## src/rtl/countdown_timer_module_pkg.sv

```systemverilog
// Shared definitions for the countdown timer: field ranges, FSM states,
// edit-field encoding and the field-cycling helper.
package timer_pkg;

  localparam int SEC_MAX = 59;
  localparam int MIN_MAX = 59;
  localparam int HR_MAX  = 23;

  typedef enum logic [1:0] {
    SET   = 2'd0,
    RUN   = 2'd1,
    PAUSE = 2'd2,
    DONE  = 2'd3
  } timer_state_e;

  typedef enum logic [1:0] {
    FIELD_SEC = 2'd0,
    FIELD_MIN = 2'd1,
    FIELD_HR  = 2'd2
  } field_e;

  // Edit-field order seen by the user: sec -> min -> hr -> sec
  function automatic field_e next_field(input field_e f);
    case (f)
      FIELD_SEC: return FIELD_MIN;
      FIELD_MIN: return FIELD_HR;
      default:   return FIELD_SEC;
    endcase
  endfunction

endpackage

```

## src/rtl/countdown_timer_module_if.sv

```systemverilog
// User-button pulses in, hh:mm:ss display bus and status flags out.
interface countdown_timer_module_if;

  logic       i_set;
  logic       i_up;
  logic       i_down;
  logic       i_start;
  logic [5:0] o_sec;
  logic [5:0] o_min;
  logic [4:0] o_hr;
  logic [1:0] o_field;
  logic       o_running;
  logic       o_alarm;

  modport master (
    output i_set, i_up, i_down, i_start,
    input  o_sec, o_min, o_hr, o_field, o_running, o_alarm
  );

  modport slave (
    input  i_set, i_up, i_down, i_start,
    output o_sec, o_min, o_hr, o_field, o_running, o_alarm
  );

endinterface

```

## src/rtl/countdown_timer_module_mod_n_updown_counter.sv

```systemverilog
// Modulo-(MAX+1) up/down counter used for each time field. The borrow
// output is combinational so a chain of these decrements in one edge.
module mod_n_updown_counter #(
  parameter int MAX   = 59,
  parameter int WIDTH = 6
) (
  input  logic             i_clk,
  input  logic             i_rst,
  input  logic             i_up,
  input  logic             i_down,
  output logic [WIDTH-1:0] o_count,
  output logic             o_carryup,
  output logic             o_borrowdown
);

  assign o_carryup    = i_up && (o_count == WIDTH'(MAX));
  assign o_borrowdown = i_down && (o_count == '0);

  // Step once per pulse, wrapping at both ends; simultaneous up and down cancel
  always_ff @(posedge i_clk) begin
    if (i_rst) begin
      o_count <= '0;
    end else if (i_up && !i_down) begin
      o_count <= (o_count == WIDTH'(MAX)) ? '0 : o_count + 1'b1;
    end else if (i_down && !i_up) begin
      o_count <= (o_count == '0) ? WIDTH'(MAX) : o_count - 1'b1;
    end
  end

endmodule

```

## src/rtl/countdown_timer_module.sv

```systemverilog
// Countdown timer: edit hh:mm:ss in SET, count down once per second in RUN,
// freeze in PAUSE, and hold a sticky alarm in DONE once 00:00:00 is reached.
module countdown_timer_module
  import timer_pkg::*;
#(
  parameter int CLK_PER_SEC = 1000
) (
  input  logic                      i_clk,
  input  logic                      i_rst,
  countdown_timer_module_if.slave   bus
);

  localparam int PW = $clog2(CLK_PER_SEC);

  timer_state_e  state;
  field_e        field;
  logic [PW-1:0] presc;
  logic          running;
  logic          alarm;

  logic [5:0] sec_count;
  logic [5:0] min_count;
  logic [4:0] hr_count;

  logic tick;
  logic edit_up;
  logic edit_down;
  logic sec_up, sec_down, min_up, min_down, hr_up, hr_down;
  logic sec_carry, min_carry, hr_carry;
  logic sec_borrow, min_borrow, hr_borrow;
  logic time_zero;
  logic last_second;
  logic unused_flags;

  assign tick        = (state == RUN) && (presc == PW'(CLK_PER_SEC - 1));
  assign time_zero   = (sec_count == 6'd0) && (min_count == 6'd0) && (hr_count == 5'd0);
  assign last_second = (sec_count == 6'd1) && (min_count == 6'd0) && (hr_count == 5'd0);

  // Field edits only happen in SET when neither start nor set claims the cycle
  always_comb begin
    edit_up   = 1'b0;
    edit_down = 1'b0;
    if (state == SET && !bus.i_start && !bus.i_set && (bus.i_up != bus.i_down)) begin
      edit_up   = bus.i_up;
      edit_down = bus.i_down;
    end
  end

  assign sec_up   = edit_up && (field == FIELD_SEC);
  assign min_up   = edit_up && (field == FIELD_MIN);
  assign hr_up    = edit_up && (field == FIELD_HR);
  assign sec_down = tick || (edit_down && (field == FIELD_SEC));
  assign min_down = (state == RUN) ? sec_borrow : (edit_down && (field == FIELD_MIN));
  assign hr_down  = (state == RUN) ? min_borrow : (edit_down && (field == FIELD_HR));

  assign unused_flags = sec_carry ^ min_carry ^ hr_carry ^ hr_borrow;

  mod_n_updown_counter #(.MAX(SEC_MAX), .WIDTH(6)) u_sec (
    .i_clk(i_clk), .i_rst(i_rst), .i_up(sec_up), .i_down(sec_down),
    .o_count(sec_count), .o_carryup(sec_carry), .o_borrowdown(sec_borrow)
  );

  mod_n_updown_counter #(.MAX(MIN_MAX), .WIDTH(6)) u_min (
    .i_clk(i_clk), .i_rst(i_rst), .i_up(min_up), .i_down(min_down),
    .o_count(min_count), .o_carryup(min_carry), .o_borrowdown(min_borrow)
  );

  mod_n_updown_counter #(.MAX(HR_MAX), .WIDTH(5)) u_hr (
    .i_clk(i_clk), .i_rst(i_rst), .i_up(hr_up), .i_down(hr_down),
    .o_count(hr_count), .o_carryup(hr_carry), .o_borrowdown(hr_borrow)
  );

  // Mode FSM with prescaler and field select; reaching zero outranks a pause request
  always_ff @(posedge i_clk) begin
    if (i_rst) begin
      state   <= SET;
      field   <= FIELD_SEC;
      presc   <= '0;
      running <= 1'b0;
      alarm   <= 1'b0;
    end else begin
      case (state)
        SET: begin
          if (bus.i_start) begin
            if (!time_zero) begin
              state   <= RUN;
              presc   <= '0;
              running <= 1'b1;
            end
          end else if (bus.i_set) begin
            field <= next_field(field);
          end
        end
        RUN: begin
          presc <= tick ? '0 : presc + 1'b1;
          if (tick && last_second) begin
            state   <= DONE;
            running <= 1'b0;
            alarm   <= 1'b1;
          end else if (bus.i_start) begin
            state   <= PAUSE;
            running <= 1'b0;
          end
        end
        PAUSE: begin
          if (bus.i_start) begin
            state   <= RUN;
            running <= 1'b1;
          end else if (bus.i_set) begin
            state <= SET;
            field <= FIELD_SEC;
            presc <= '0;
          end
        end
        DONE: begin
          if (bus.i_start || bus.i_set) begin
            state <= SET;
            field <= FIELD_SEC;
            alarm <= 1'b0;
          end
        end
        default: state <= SET;
      endcase
    end
  end

  assign bus.o_sec     = sec_count;
  assign bus.o_min     = min_count;
  assign bus.o_hr      = hr_count;
  assign bus.o_field   = field;
  assign bus.o_running = running;
  assign bus.o_alarm   = alarm;

endmodule
```

## src/flat_wrapper.sv

```systemverilog
// flat-port wrapper written by rule: the top's interface ports become plain ports
module countdown_timer_module_flat import timer_pkg::*;
#(
  parameter int CLK_PER_SEC = 1000
)
  (i_clk, i_rst, bus_i_set, bus_i_up, bus_i_down, bus_i_start, bus_o_sec, bus_o_min, bus_o_hr, bus_o_field, bus_o_running, bus_o_alarm);
  countdown_timer_module_if bus_i ();
  input  logic i_clk;
  input  logic i_rst;
  input wire logic [$bits(bus_i.i_set)-1:0] bus_i_set;
  input wire logic [$bits(bus_i.i_up)-1:0] bus_i_up;
  input wire logic [$bits(bus_i.i_down)-1:0] bus_i_down;
  input wire logic [$bits(bus_i.i_start)-1:0] bus_i_start;
  output wire logic [$bits(bus_i.o_sec)-1:0] bus_o_sec;
  output wire logic [$bits(bus_i.o_min)-1:0] bus_o_min;
  output wire logic [$bits(bus_i.o_hr)-1:0] bus_o_hr;
  output wire logic [$bits(bus_i.o_field)-1:0] bus_o_field;
  output wire logic [$bits(bus_i.o_running)-1:0] bus_o_running;
  output wire logic [$bits(bus_i.o_alarm)-1:0] bus_o_alarm;
  assign bus_i.i_set = bus_i_set;
  assign bus_i.i_up = bus_i_up;
  assign bus_i.i_down = bus_i_down;
  assign bus_i.i_start = bus_i_start;
  assign bus_o_sec = bus_i.o_sec;
  assign bus_o_min = bus_i.o_min;
  assign bus_o_hr = bus_i.o_hr;
  assign bus_o_field = bus_i.o_field;
  assign bus_o_running = bus_i.o_running;
  assign bus_o_alarm = bus_i.o_alarm;
  countdown_timer_module #(.CLK_PER_SEC(CLK_PER_SEC)) u_core (.i_clk(i_clk), .i_rst(i_rst), .bus(bus_i));
endmodule
```

## config.mk

```make
export PLATFORM = ihp-sg13g2
export DESIGN_NAME = countdown_timer_module_flat
export DESIGN_NICKNAME = d
export VERILOG_FILES = /design/src/rtl/countdown_timer_module_pkg.sv /design/src/rtl/countdown_timer_module_if.sv /design/src/rtl/countdown_timer_module_mod_n_updown_counter.sv /design/src/rtl/countdown_timer_module.sv /design/src/flat_wrapper.sv
export SDC_FILE = /design/constraint.sdc
export NUM_CORES = 1
export LEC_CHECK = 0
export BUFFER_PORTS_ARGS = -buffer_cell sg13g2_buf_2
export CELL_PAD_IN_SITES_DETAIL_PLACEMENT = 0
export CELL_PAD_IN_SITES_GLOBAL_PLACEMENT = 1
export CORE_ASPECT_RATIO = 1.1
export CORE_MARGIN = 22
export CORE_UTILIZATION = 45
export DETAILED_ROUTE_END_ITERATION = 10
export GPL_ROUTABILITY_DRIVEN = 1
export MAX_ROUTING_LAYER = Metal4
export PLACE_DENSITY_LB_ADDON = 0.3
export SLEW_MARGIN = 25
export SYNTH_ARGS = -nofsm -noshare
export SYNTH_HDL_FRONTEND = slang
export SYNTH_HIERARCHICAL = 1
export SYNTH_SLANG_ARGS = --single-unit
```

## constraint.sdc

```tcl
create_clock -name i_clk -period 3 [get_ports i_clk]
set_clock_uncertainty 0.2 [all_clocks]
set_input_delay 0 -clock i_clk [delete_from_list [all_inputs] [get_ports i_clk]]
set_output_delay 0 -clock i_clk [all_outputs]
set_load 0.01 [all_outputs]
```

==> results of run 1 <==
-- cell usage in the layout, fill, tap and decap left out, types with 2 or more instances in the layout --
master,count
and2_1,16
nand2_1,13
a21oi_1,16
and3_1,7
dfrbpq_1,33
nor3_1,14
nand4_1,7
buf_2,26
or2_2,2
xnor2_1,7
nor2b_2,2
a221oi_1,9
or4_2,2
nand3b_1,6
nor4_1,5
nor2b_1,21
nand3_1,10
a21o_1,4
mux2_2,3
nor2_1,26
buf_1,17
mux2_1,4
or2_1,3
o21ai_1,21
inv_1,20
or4_1,2
nand2b_1,12
buf_4,9
a22oi_1,6
tiehi,33
dlygate4sd3_1,6
and4_1,10
-- area by class of cell --
class / instances / area share (%)
Clock buffer: 9 / 2.638
Clock inverter: 7 / 0.7695
Inverter: 13 / 1.429
Multi-Input combinational cell: 232 / 48.44
Sequential cell: 33 / 32.65
Tie cell: 33 / 4.837
Timing Repair Buffer: 49 / 9.234
-- sequential cells by signal (all words and copies together) (netlist names) --
| name | count |
|---|---|
| u_core/presc | 10 |
| u_core/u_min/o_count | 6 |
| u_core/u_sec/o_count | 6 |
| u_core/u_hr/o_count | 5 |
| u_core/bus.o_field | 2 |
| u_core/state | 2 |
| u_core/bus.o_alarm | 1 |
| u_core/bus.o_running | 1 |
-- per-layer routing --
layer | up-vias | share of wire, % | track usage (%)
Metal5 | - | 0 | -
Metal2 | 1034 | 56 | 15.99
Metal4 | 0 | 3.3 | 0
Metal3 | 57 | 40 | 8.441
Metal1 | 1197 | - | -
-- where the power goes --
group / internal (W) / switching (W)
Clock: 0.000117 / 0.000115
Combinational: 0.0000508 / 0.0000702
Sequential: 0.000615 / 0.00000939
Total: 0.000782 / 0.000194
-- through the flow --
stage                     instances  area, um^2  utilization (%)   power, W
after global placement          354        4685            51.99  0.0007467
after detailed placement        354        4685            51.99  0.0007467
after CTS                       376        4952            54.95  0.0009850
after global routing            376        4952            54.95   0.001019
final                           376        4952            54.95  0.0009769
after floorplan                 317        4380                -  0.0007119
-- worst max-delay path: stages, from the launching register on --
cell and delay, ns:
dfrbpq_1 0.22, nor4_1 0.22, nand3b_1 0.20, nor2b_1 0.10, a21o_1 0.19, and2_1 0.15
nor2b_1 0.11, nand2_1 0.06, o21ai_1 0.16, and2_1 0.19, nor2b_1 0.14, nand2_1 0.07
o21ai_1 0.12, nand2b_1 0.12, or4_2 0.22, a21oi_1 0.10, nor3_1 0.05
-- worst min-delay path by stage --
stage | endpoint | slack, ns | cells past startpoint
3_5_place_dp | u_core/presc[1] | -0.04 | 2
5_1_grt | u_core/u_min/o_count[2] | 0.04 | 5
4_1_cts | u_core/u_min/o_count[2] | 0.002 | 5
3_3_place_gp | u_core/presc[1] | -0.04 | 2
2_1_floorplan | u_core/u_hr/o_count[4] | -0.15 | 1
6_report | u_core/u_min/o_count[2] | 0.03 | 5
-- timing repair --
item	CTS	global route
endpoints found under the setup margin	0	0
hold buffers	6	0
hold endpoints to repair	21	0
==> reports/summary.txt, run 1 <==
CP max FO - 8
clock sinks - 33
GRT Total Usage - 8.170%
max_cap viols - 0
Avg Synthesized Cell Area - 14.48 um^2
DR iter-0 viols - 203
Yosys Warn Count - 7
final RePlAce weighted congestion - 0.5655
Min-Delay Path Class - input port to flop
PD cells - 197.3 mW/mm^2
Syn Inst Count - 288
Post CTS Setup Buffer Count - 0
# diodes - 0
final setup violation count - 0
CTS clk-pin slew, worst paths - 0.04 ns
CTS tree - done
CTS Buf Count - 9
DR WL Metal4 - 269 um
kind of end point of the critical path - flop
Metal3 routed WL - 3.295 mm
drt wl/cell - 21.76 um
Initial Util - 46.27%
final hold vios - 0
die width - 135.8 um
Final TNS setup - 0 ns
WP data arrival - 2.65 ns
Metal2 Routed Length - 4.615 mm
pin count of the biggest net entering global routing - 9
gr ovfl total - 0
Core Region - 0.009010 mm^2
row count - 26
final wirelength - 8.180 mm
DR vias/cell - 6.085
fin nets - 377
Slew Limit Fails - 0
Crit Path Category - flop to flop
multi-input gate area in the final layout - 0.002399 mm^2
number of H-tree levels - 3
max-fanout violation count - 0
RSZ-0062 raised after global routing - false
Crit. Startpoint - u_core/state[1]
clk buf depth - 2
Slew Limit Headroom - 86.42%
Worst-Margin Slew - 0.3405 ns
cells on worst reg2reg path - 16
antenna violations before repair - 0
Worst R2R End - u_core/u_hr/o_count[3]
Fillers - 541
reg2reg setup slack - 0.26 ns
Ports - 27
static leakage - 267.3 nW
worst setup path endpoint - u_core/u_hr/o_count[3]
die height - 145.0 um
first-pass GRT wire length - 13.10 mm
crit path time final - 2.744 ns
DR vias - 2288
die area - 0.01968 mm^2
register area - 0.001617 mm^2
port bufs - 26
peak supply drop - 1.822 mV
setup slack at placement - 0.3180 ns
Post-Synthesis Cell Area - 0.004169 mm^2
worst hold slack - 0.03021 ns
P&R area growth vs syn - 18.76%
HP Start - bus_i_down
RR Startpoint - u_core/state[1]
required time worst endpoint - 2.91 ns
post-route ant nets - 0
share of cells above drive strength 1 - 12.23%
Max Fclk - 364.4 MHz
vias in the first global route - 2222
Worst Setup Slack, final - 0.2556 ns
status - finished, final reports clean
worst-skew pair later-pin latency - 0.23 ns
DRC - 0
post_cts resized - 0
Startpoint Class - flop
part of the cycle the worst path needs - 91.48%
Root Buffer - buf_4
drt first pass iters - 4
dpl hpwl - 6.091 mm
Tapcells - 0
Note: power is estimated with default switching activity, not from simulation.
==> inputs of run 2 (changes only) <==
--- a/config.mk
+++ b/config.mk
@@ -10,7 +10,7 @@
 export CELL_PAD_IN_SITES_GLOBAL_PLACEMENT = 1
 export CORE_ASPECT_RATIO = 1.1
 export CORE_MARGIN = 22
-export CORE_UTILIZATION = 45
+export CORE_UTILIZATION = 47
 export DETAILED_ROUTE_END_ITERATION = 10
 export GPL_ROUTABILITY_DRIVEN = 1
 export MAX_ROUTING_LAYER = Metal4
==> run 2 against run 1 <==
Clock-buffer cell count is the same. Die area is 2.9% lower. Non-clock buffer count increased by 2. Sequential share of layout area shrank 0.21 points. Total power grew 0.74%. Final cell count is 0.53% higher. Worst hold slack improved by 0.066 ns. First-iteration DRC count shrank 27%.
==> reports/summary.txt, run 2 (same netlist as run 1, synthesis figures left out) <==
CTS Hold Bufs - 8 (was 6)
CTS Buf Count - 9 (unchanged)
Initial Util - 49.42% (was 46.27%)
final wirelength - 8.123 mm (was 8.180 mm)
share of cells above drive strength 1 - 12.17% (was 12.23%)
die width - 133.8 um (was 135.8 um)
required time worst endpoint - 2.91 ns (about the same)
PD cells - 197.5 mW/mm^2 (was 197.3 mW/mm^2)
dpl hpwl - 5.941 mm (was 6.091 mm)
worst hold slack - 0.09621 ns (was 0.03021 ns)
Crit Path Category - flop to flop (unchanged)
drt wl/cell - 21.49 um (was 21.76 um)
die height - 142.8 um (was 145.0 um)
static leakage - 237.3 nW (was 267.3 nW)
drt first pass iters - 4 (unchanged)
DRC - 0 (unchanged)
crit path time final - 2.707 ns (was 2.744 ns)
final setup violation count - 0 (unchanged)
status - finished, final reports clean (unchanged)
final RePlAce weighted congestion - 0.5858 (was 0.5655)
max-fanout violation count - 0 (unchanged)
port bufs - 26 (unchanged)
Core Region - 0.008437 mm^2 (was 0.009010 mm^2)
Ports - 27 (unchanged)
first-pass GRT wire length - 13.38 mm (was 13.10 mm)
most frequent cells in the layout - dfrbpq_1 (33), tiehi (33), buf_2 (26), nor2_1 (26) (unchanged)
clock sinks - 33 (unchanged)
Worst-Margin Slew - 0.3477 ns (was 0.3405 ns)
GR Layer Usage Metal3 - 9.074% (was 8.441%)
GRT Total Usage - 8.624% (was 8.170%)
clk buf depth - 2 (unchanged)
Root Buffer - buf_4 (unchanged)
Startpoint Class - flop (unchanged)
P&R area growth vs syn - 19.54% (was 18.76%)
Largest regs - u_core/presc: 10 flops, u_core/u_min/o_count: 6 flops, u_core/u_sec/o_count: 6 flops (unchanged)
part of the cycle the worst path needs - 90.23% (was 91.48%)
pin count of the biggest net entering global routing - 9 (unchanged)
Post CTS Setup Buffer Count - 0 (unchanged)
die area - 0.01911 mm^2 (was 0.01968 mm^2)
Metal2 Use GR - 16.64% (was 15.99%)
# diodes - 0 (unchanged)
GRT Max-Usage Layer - Metal2 (unchanged)
post_cts resized - 0 (unchanged)
post-route ant nets - 0 (unchanged)
Final TNS setup - 0 ns (unchanged)
peak supply drop - 1.682 mV (was 1.822 mV)
max_cap viols - 0 (unchanged)
number of H-tree levels - 3 (unchanged)
WP data arrival - 2.62 ns (was 2.65 ns)
kind of end point of the critical path - flop (unchanged)
DR vias/cell - 6.161 (was 6.085)
Max Fclk - 369.4 MHz (was 364.4 MHz)
antenna violations before repair - 0 (unchanged)
CTS tree - done (unchanged)
worst-skew pair later-pin latency - 0.23 ns (about the same)
DR vias - 2329 (was 2288)
CTS clk-pin slew, worst paths - 0.04 ns (about the same)
Metal4 Use GR - 0% (unchanged)
Slew Limit Fails - 0 (unchanged)
Tapcells - 0 (unchanged)
RSZ-0062 raised after global routing - false (unchanged)
vias in the first global route - 2272 (was 2222)
CP max FO - 8 (unchanged)
final hold vios - 0 (unchanged)
Top reg by flops - u_core/presc (unchanged)
row count - 25 (was 26)
fin nets - 379 (was 377)
max reg flops - 10 (unchanged)
DR iter-0 viols - 149 (was 203)
Slew Limit Headroom - 86.13% (was 86.42%)
Min-Delay Path Class - input port to flop (unchanged)
gr ovfl total - 0 (unchanged)
run 2: cell type report:
type                       instances  area (um^2)
clock inverter                     7        38.10
multi-input combinational        232         2399
inverter                          13        70.76
clock buffer                       9        130.6
timing repair buffer              51        489.9
fill                             463         3453
tie                               33        239.5
sequential                        33         1617
run 2: where the power goes:
group | switching [W] | internal, W
Clock | 0.000119 | 0.000117
Sequential | 0.0000103 | 0.000615
Combinational | 0.0000692 | 0.0000544
run 2: worst max-delay path, cell delays in order, from the launching register on:
cell      delay, ns
dfrbpq_1       0.23
nor4_1         0.25
nand3b_1       0.19
nor2b_1        0.09
a21o_1         0.17
and2_1         0.15
nor2b_1        0.11
nand2_1        0.05
o21ai_1        0.16
and2_1         0.19
nor2b_1        0.13
nand2_1        0.07
o21ai_1        0.13
nor2b_1        0.20
mux2_2         0.14
xnor2_1        0.09
nor2_1         0.04
run 2: worst paths after layout:
check                           endpoint  slack (ns)       startpoint  cells past startpoint
hold reg to reg          u_core/presc[8]        0.11  u_core/presc[8]                      2
hold / removal    u_core/u_hr/o_count[3]         0.1       bus_i_down                      6
setup / recovery  u_core/u_hr/o_count[1]        0.29  u_core/state[1]                     16
setup reg to reg  u_core/u_hr/o_count[1]        0.29  u_core/state[1]                     16
run 2: routing by layer:
metal / vias to the layer above / wire length [um]
Metal2: 1069 / 4337
Metal1: 1201 / -
Metal4: 0 / 206
Metal5: - / 0
Metal3: 59 / 3578
run 2: stage by stage:
step / total power [W] / area (um^2) / util, % / std cells / worst slack [ns]
after global placement: 0.0007456 / 4685 / 55.53 / 354 / 0.3750
after floorplan: 0.0007119 / 4380 / - / 317 / 0.5900
after detailed placement: 0.0007458 / 4685 / 55.53 / 354 / 0.3217
after CTS: 0.0009881 / 4984 / 59.08 / 378 / 0.3001
after global routing: 0.001023 / 4984 / 59.08 / 378 / 0.01297
final: 0.0009842 / 4984 / 59.08 / 378 / 0.2930
==> inputs of run 3 (changes only) <==
--- a/config.mk
+++ b/config.mk
@@ -13,10 +13,10 @@
 export CORE_UTILIZATION = 47
 export DETAILED_ROUTE_END_ITERATION = 10
 export GPL_ROUTABILITY_DRIVEN = 1
+export GPL_TIMING_DRIVEN = 0
 export MAX_ROUTING_LAYER = Metal4
 export PLACE_DENSITY_LB_ADDON = 0.3
 export SLEW_MARGIN = 25
 export SYNTH_ARGS = -nofsm -noshare
 export SYNTH_HDL_FRONTEND = slang
-export SYNTH_HIERARCHICAL = 1
 export SYNTH_SLANG_ARGS = --single-unit
==> run 3 against run 2 <==
Synthesized area is 1.2% higher. Register-to-register slack better by 0.63 ns. Final cell count is 2.4% higher. Total power is 4.9% higher. Worst hold slack better by 0.011 ns. Critical endpoint is now u_core.state[0]. Largest power group unchanged.
==> reports/summary.txt, run 3 <==
PD cells - 205.1 mW/mm^2 (was 197.5 mW/mm^2)
delay-heaviest family, CP - buffers and inverters (was simple AND/OR/NAND/NOR gates)
Startpoint Class - flop (unchanged)
worst hold slack - 0.1072 ns (was 0.09621 ns)
Top reg by flops - u_core.presc (was u_core/presc)
die area - 0.01926 mm^2 (was 0.01911 mm^2)
max-fanout violation count - 0 (unchanged)
Synth cell types - 36
top-count cell post-synth - nor2_1
Tapcells - 0 (unchanged)
# diodes - 0 (unchanged)
#FFs+latches synth - 33
final RePlAce weighted congestion - 0.6040 (was 0.5858)
CP max FO - 8 (unchanged)
Final TNS setup - 0 ns (unchanged)
vias in the first global route - 2362 (was 2272)
drt wl/cell - 21.75 um (was 21.49 um)
static leakage - 258.0 nW (was 237.3 nW)
Initial Util - 47.59% (was 49.42%)
CTS tree - done (unchanged)
pin count of the biggest net entering global routing - 9 (unchanged)
Core Util, Final - 56.77% (was 59.08%)
DR iter-0 viols - 134 (was 149)
required time worst endpoint - 2.91 ns (about the same)
Largest regs - u_core.presc: 10 flops, u_core.u_min.o_count: 6 flops, u_core.u_sec.o_count: 6 flops (was u_core/presc: 10 flops, u_core/u_min/o_count: 6 flops, u_core/u_sec/o_count: 6 flops)
P&R area growth vs syn - 19.30% (was 19.54%)
die height - 143.4 um (was 142.8 um)
mux cell area share after synthesis - 1.290%
crit path time final - 2.078 ns (was 2.707 ns)
fin nets - 388 (was 379)
post-route ant nets - 0 (unchanged)
Syn Inst Count - 297 (was 288)
top_reg_cell synth - dfrbpq_1
DR vias - 2337 (was 2329)
Power, Total - 0.001033 W (was 0.0009842 W)
Worst-Margin Slew - 0.4414 ns (was 0.3477 ns)
CP peak stage delay - 0.36 ns (was 0.25 ns)
clock sinks - 33 (unchanged)
post-synth top area share - 38.31%
share of cells above drive strength 1 - 12.66% (was 12.17%)
Synth area leaders - dfrbpq_1 (38%), nor2_1 (6.4%), a21oi_1 (4.5%)
Post-Synthesis Cell Area - 0.004220 mm^2 (was 0.004169 mm^2)
Ports - 27 (unchanged)
row count - 26 (was 25)
largest area contributor in the netlist - dfrbpq_1
first-pass GRT wire length - 13.64 mm (was 13.38 mm)
final setup violation count - 0 (unchanged)
RSZ-0062 raised after global routing - false (unchanged)
max_cap viols - 0 (unchanged)
most used cell, CP - buf_1 (was nor2b_1)
clk buf depth - 2 (unchanged)
most frequent cells in the layout - nor2_1 (37), dfrbpq_1 (33), tiehi (33) (was dfrbpq_1 (33), tiehi (33), buf_2 (26), nor2_1 (26))
Root Buffer - buf_4 (unchanged)
Crit Path Category - flop to flop (unchanged)
CTS clk-pin slew, worst paths - 0.04 ns (about the same)
Compound-Gate Fraction of Synth Area - 17.02%
max reg flops - 10 (unchanged)
antenna violations before repair - 0 (unchanged)
Metal4 Use GR - 0.07599% (was 0%)
GRT Max-Usage Layer - Metal2 (unchanged)
Avg Synthesized Cell Area - 14.21 um^2 (was 14.48 um^2)
Metal2 Use GR - 16.11% (was 16.64%)
number of H-tree levels - 3 (unchanged)
XOR/XNOR Fraction of Synth Area - 3.440%
P_int - 0.0008027 W (was 0.0007858 W)
Clk network pwr share - 22.9% (was 23.9%)
most common library cells after synthesis - nor2_1 (37), dfrbpq_1 (33), a21oi_1 (21), nand3_1 (21), o21ai_1 (21)
kind of end point of the critical path - flop (unchanged)
Yosys Warn Count - 1 (was 7)
Post CTS Setup Buffer Count - 0 (unchanged)
switching power - 0.0002299 W (was 0.0001981 W)
peak supply drop - 1.787 mV (was 1.682 mV)
DR vias/cell - 6.039 (was 6.161)
die width - 134.4 um (was 133.8 um)
port bufs - 25 (was 26)
simple-gate portion of the synthesized area - 34.05%
status - finished, final reports clean (unchanged)
Core Region - 0.008869 mm^2 (was 0.008437 mm^2)
worst-skew pair later-pin latency - 0.23 ns (about the same)
dpl hpwl - 6.307 mm (was 5.941 mm)
GR Layer Usage Metal3 - 10.12% (was 9.074%)
Fillers - 515 (was 463)
combinational power share - 15.6% (was 12.6%)
Max Fclk - 481.3 MHz (was 369.4 MHz)
part of the cycle the worst path needs - 69.25% (was 90.23%)
final wirelength - 8.416 mm (was 8.123 mm)
Slew Limit Headroom - 82.40% (was 86.13%)
most common library cell in the layout ignoring fill and taps - nor2_1
DRC - 0 (unchanged)
Sw Ratio - 22.26% (was 20.13%)
sequential fraction of the synthesis area - 38.31%
Min-Delay Path Class - flop to flop (was input port to flop)
CP bufs+invs - 4 (was 0)
CTS Buf Count - 9 (unchanged)
largest family of logic cells by synthesized area - simple AND/OR/NAND/NOR gates
Max stage delay cell, worst path - nor4_1 (unchanged)
WP data arrival - 1.99 ns (was 2.62 ns)
worst-path cell chain - buf_16 > buf_1 > nor2b_2 > buf_1 > nand3b_1 > nor4_1 > o21ai_1 > nand2_1 > dlygate4sd3_1 (was nor4_1 > nand3b_1 > nor2b_1 > a21o_1 > and2_1 > nor2b_1 > nand2_1 > o21ai_1 > and2_1 > nor2b_1 > nand2_1 > o21ai_1 > nor2b_1 > mux2_2 > xnor2_1 > nor2_1)
GRT Total Usage - 8.914% (was 8.624%)
Reg power frac - 61.4% (was 63.5%)
drt first pass iters - 4 (unchanged)
Slew Limit Fails - 0 (unchanged)
final hold vios - 0 (unchanged)
gr ovfl total - 0 (unchanged)
-- run 3: final timing paths --
| kind | startpoint | endpoint | slack, ns | cells after the start |
|---|---|---|---|---|
| setup / recovery | u_core.state[1] | u_core.state[0] | 0.92 | 9 |
| hold / removal | u_core.presc[9] | u_core.presc[9] | 0.11 | 2 |
| setup reg to reg | u_core.state[1] | u_core.state[0] | 0.92 | 9 |
| hold reg to reg | u_core.presc[9] | u_core.presc[9] | 0.11 | 2 |
-- run 3: cell families after synthesis --
logic type / count (synthesis)
mux: 3
xor+xnor: 10
simple gates: 155
compound gates: 68
other cells: 1
buf+inv: 27
flops: 33
-- run 3: area by class of cell --
class / instances / area (um^2) / share of cell area, %
Clock buffer: 9 / 130.6 / 2.595
Buffer: 13 / 165.1 / 3.279
Clock inverter: 7 / 38.10 / 0.7568
Multi-Input combinational cell: 236 / 2355 / 46.77
Inverter: 14 / 76.20 / 1.514
Tie cell: 33 / 239.5 / 4.757
Sequential cell: 33 / 1617 / 32.11
Timing Repair Buffer: 42 / 413.7 / 8.216
-- run 3: what timing repair did --
action,in CTS,in global routing
resized for setup,0,0
hold buffers,7,0
endpoints found under the hold margin,12,0
-- run 3: worst register-to-register path: cells and delay by family, from the launching register on --
family                 cells  stage delay [ns]
DFF                        1             0.21
and+or+nand+nor            4             0.62
buffers and inverters      4             0.79
AOI/OAI and AO/OA          1             0.14
-- run 3: power by group through the flow --
stage / logic (W) / clock network (W) / registers [W]
3_5_place_dp: 0.000152 / 0 / 0.000642
6_report: 0.000161 / 0.000237 / 0.000635
5_1_grt: 0.000179 / 0.000266 / 0.000636
4_1_cts: 0.000160 / 0.000246 / 0.000634
3_3_place_gp: 0.000145 / 0 / 0.000642
2_1_floorplan: 0.000103 / 0 / 0.000641
-- run 3: per-stage QoR --
| step | std cells | area, um^2 | setup slack (ns) |
|---|---|---|---|
| final | 387 | 5035 | 0.9224 |
| after global routing | 387 | 5035 | 0.7415 |
| after CTS | 387 | 5035 | 0.9327 |
| after floorplan | 329 | 4453 | 1.489 |
| after global placement | 354 | 4679 | 1.257 |
| after detailed placement | 364 | 4752 | 1.141 |
-- run 3: per-layer routing --
layer / routed length, um / part of all wire, % / up-vias
Metal1: - / - / 1223
Metal2: 4422 / 53 / 1081
Metal3: 3828 / 45 / 33
Metal4: 165 / 2.0 / 0
Metal5: 0 / 0 / -
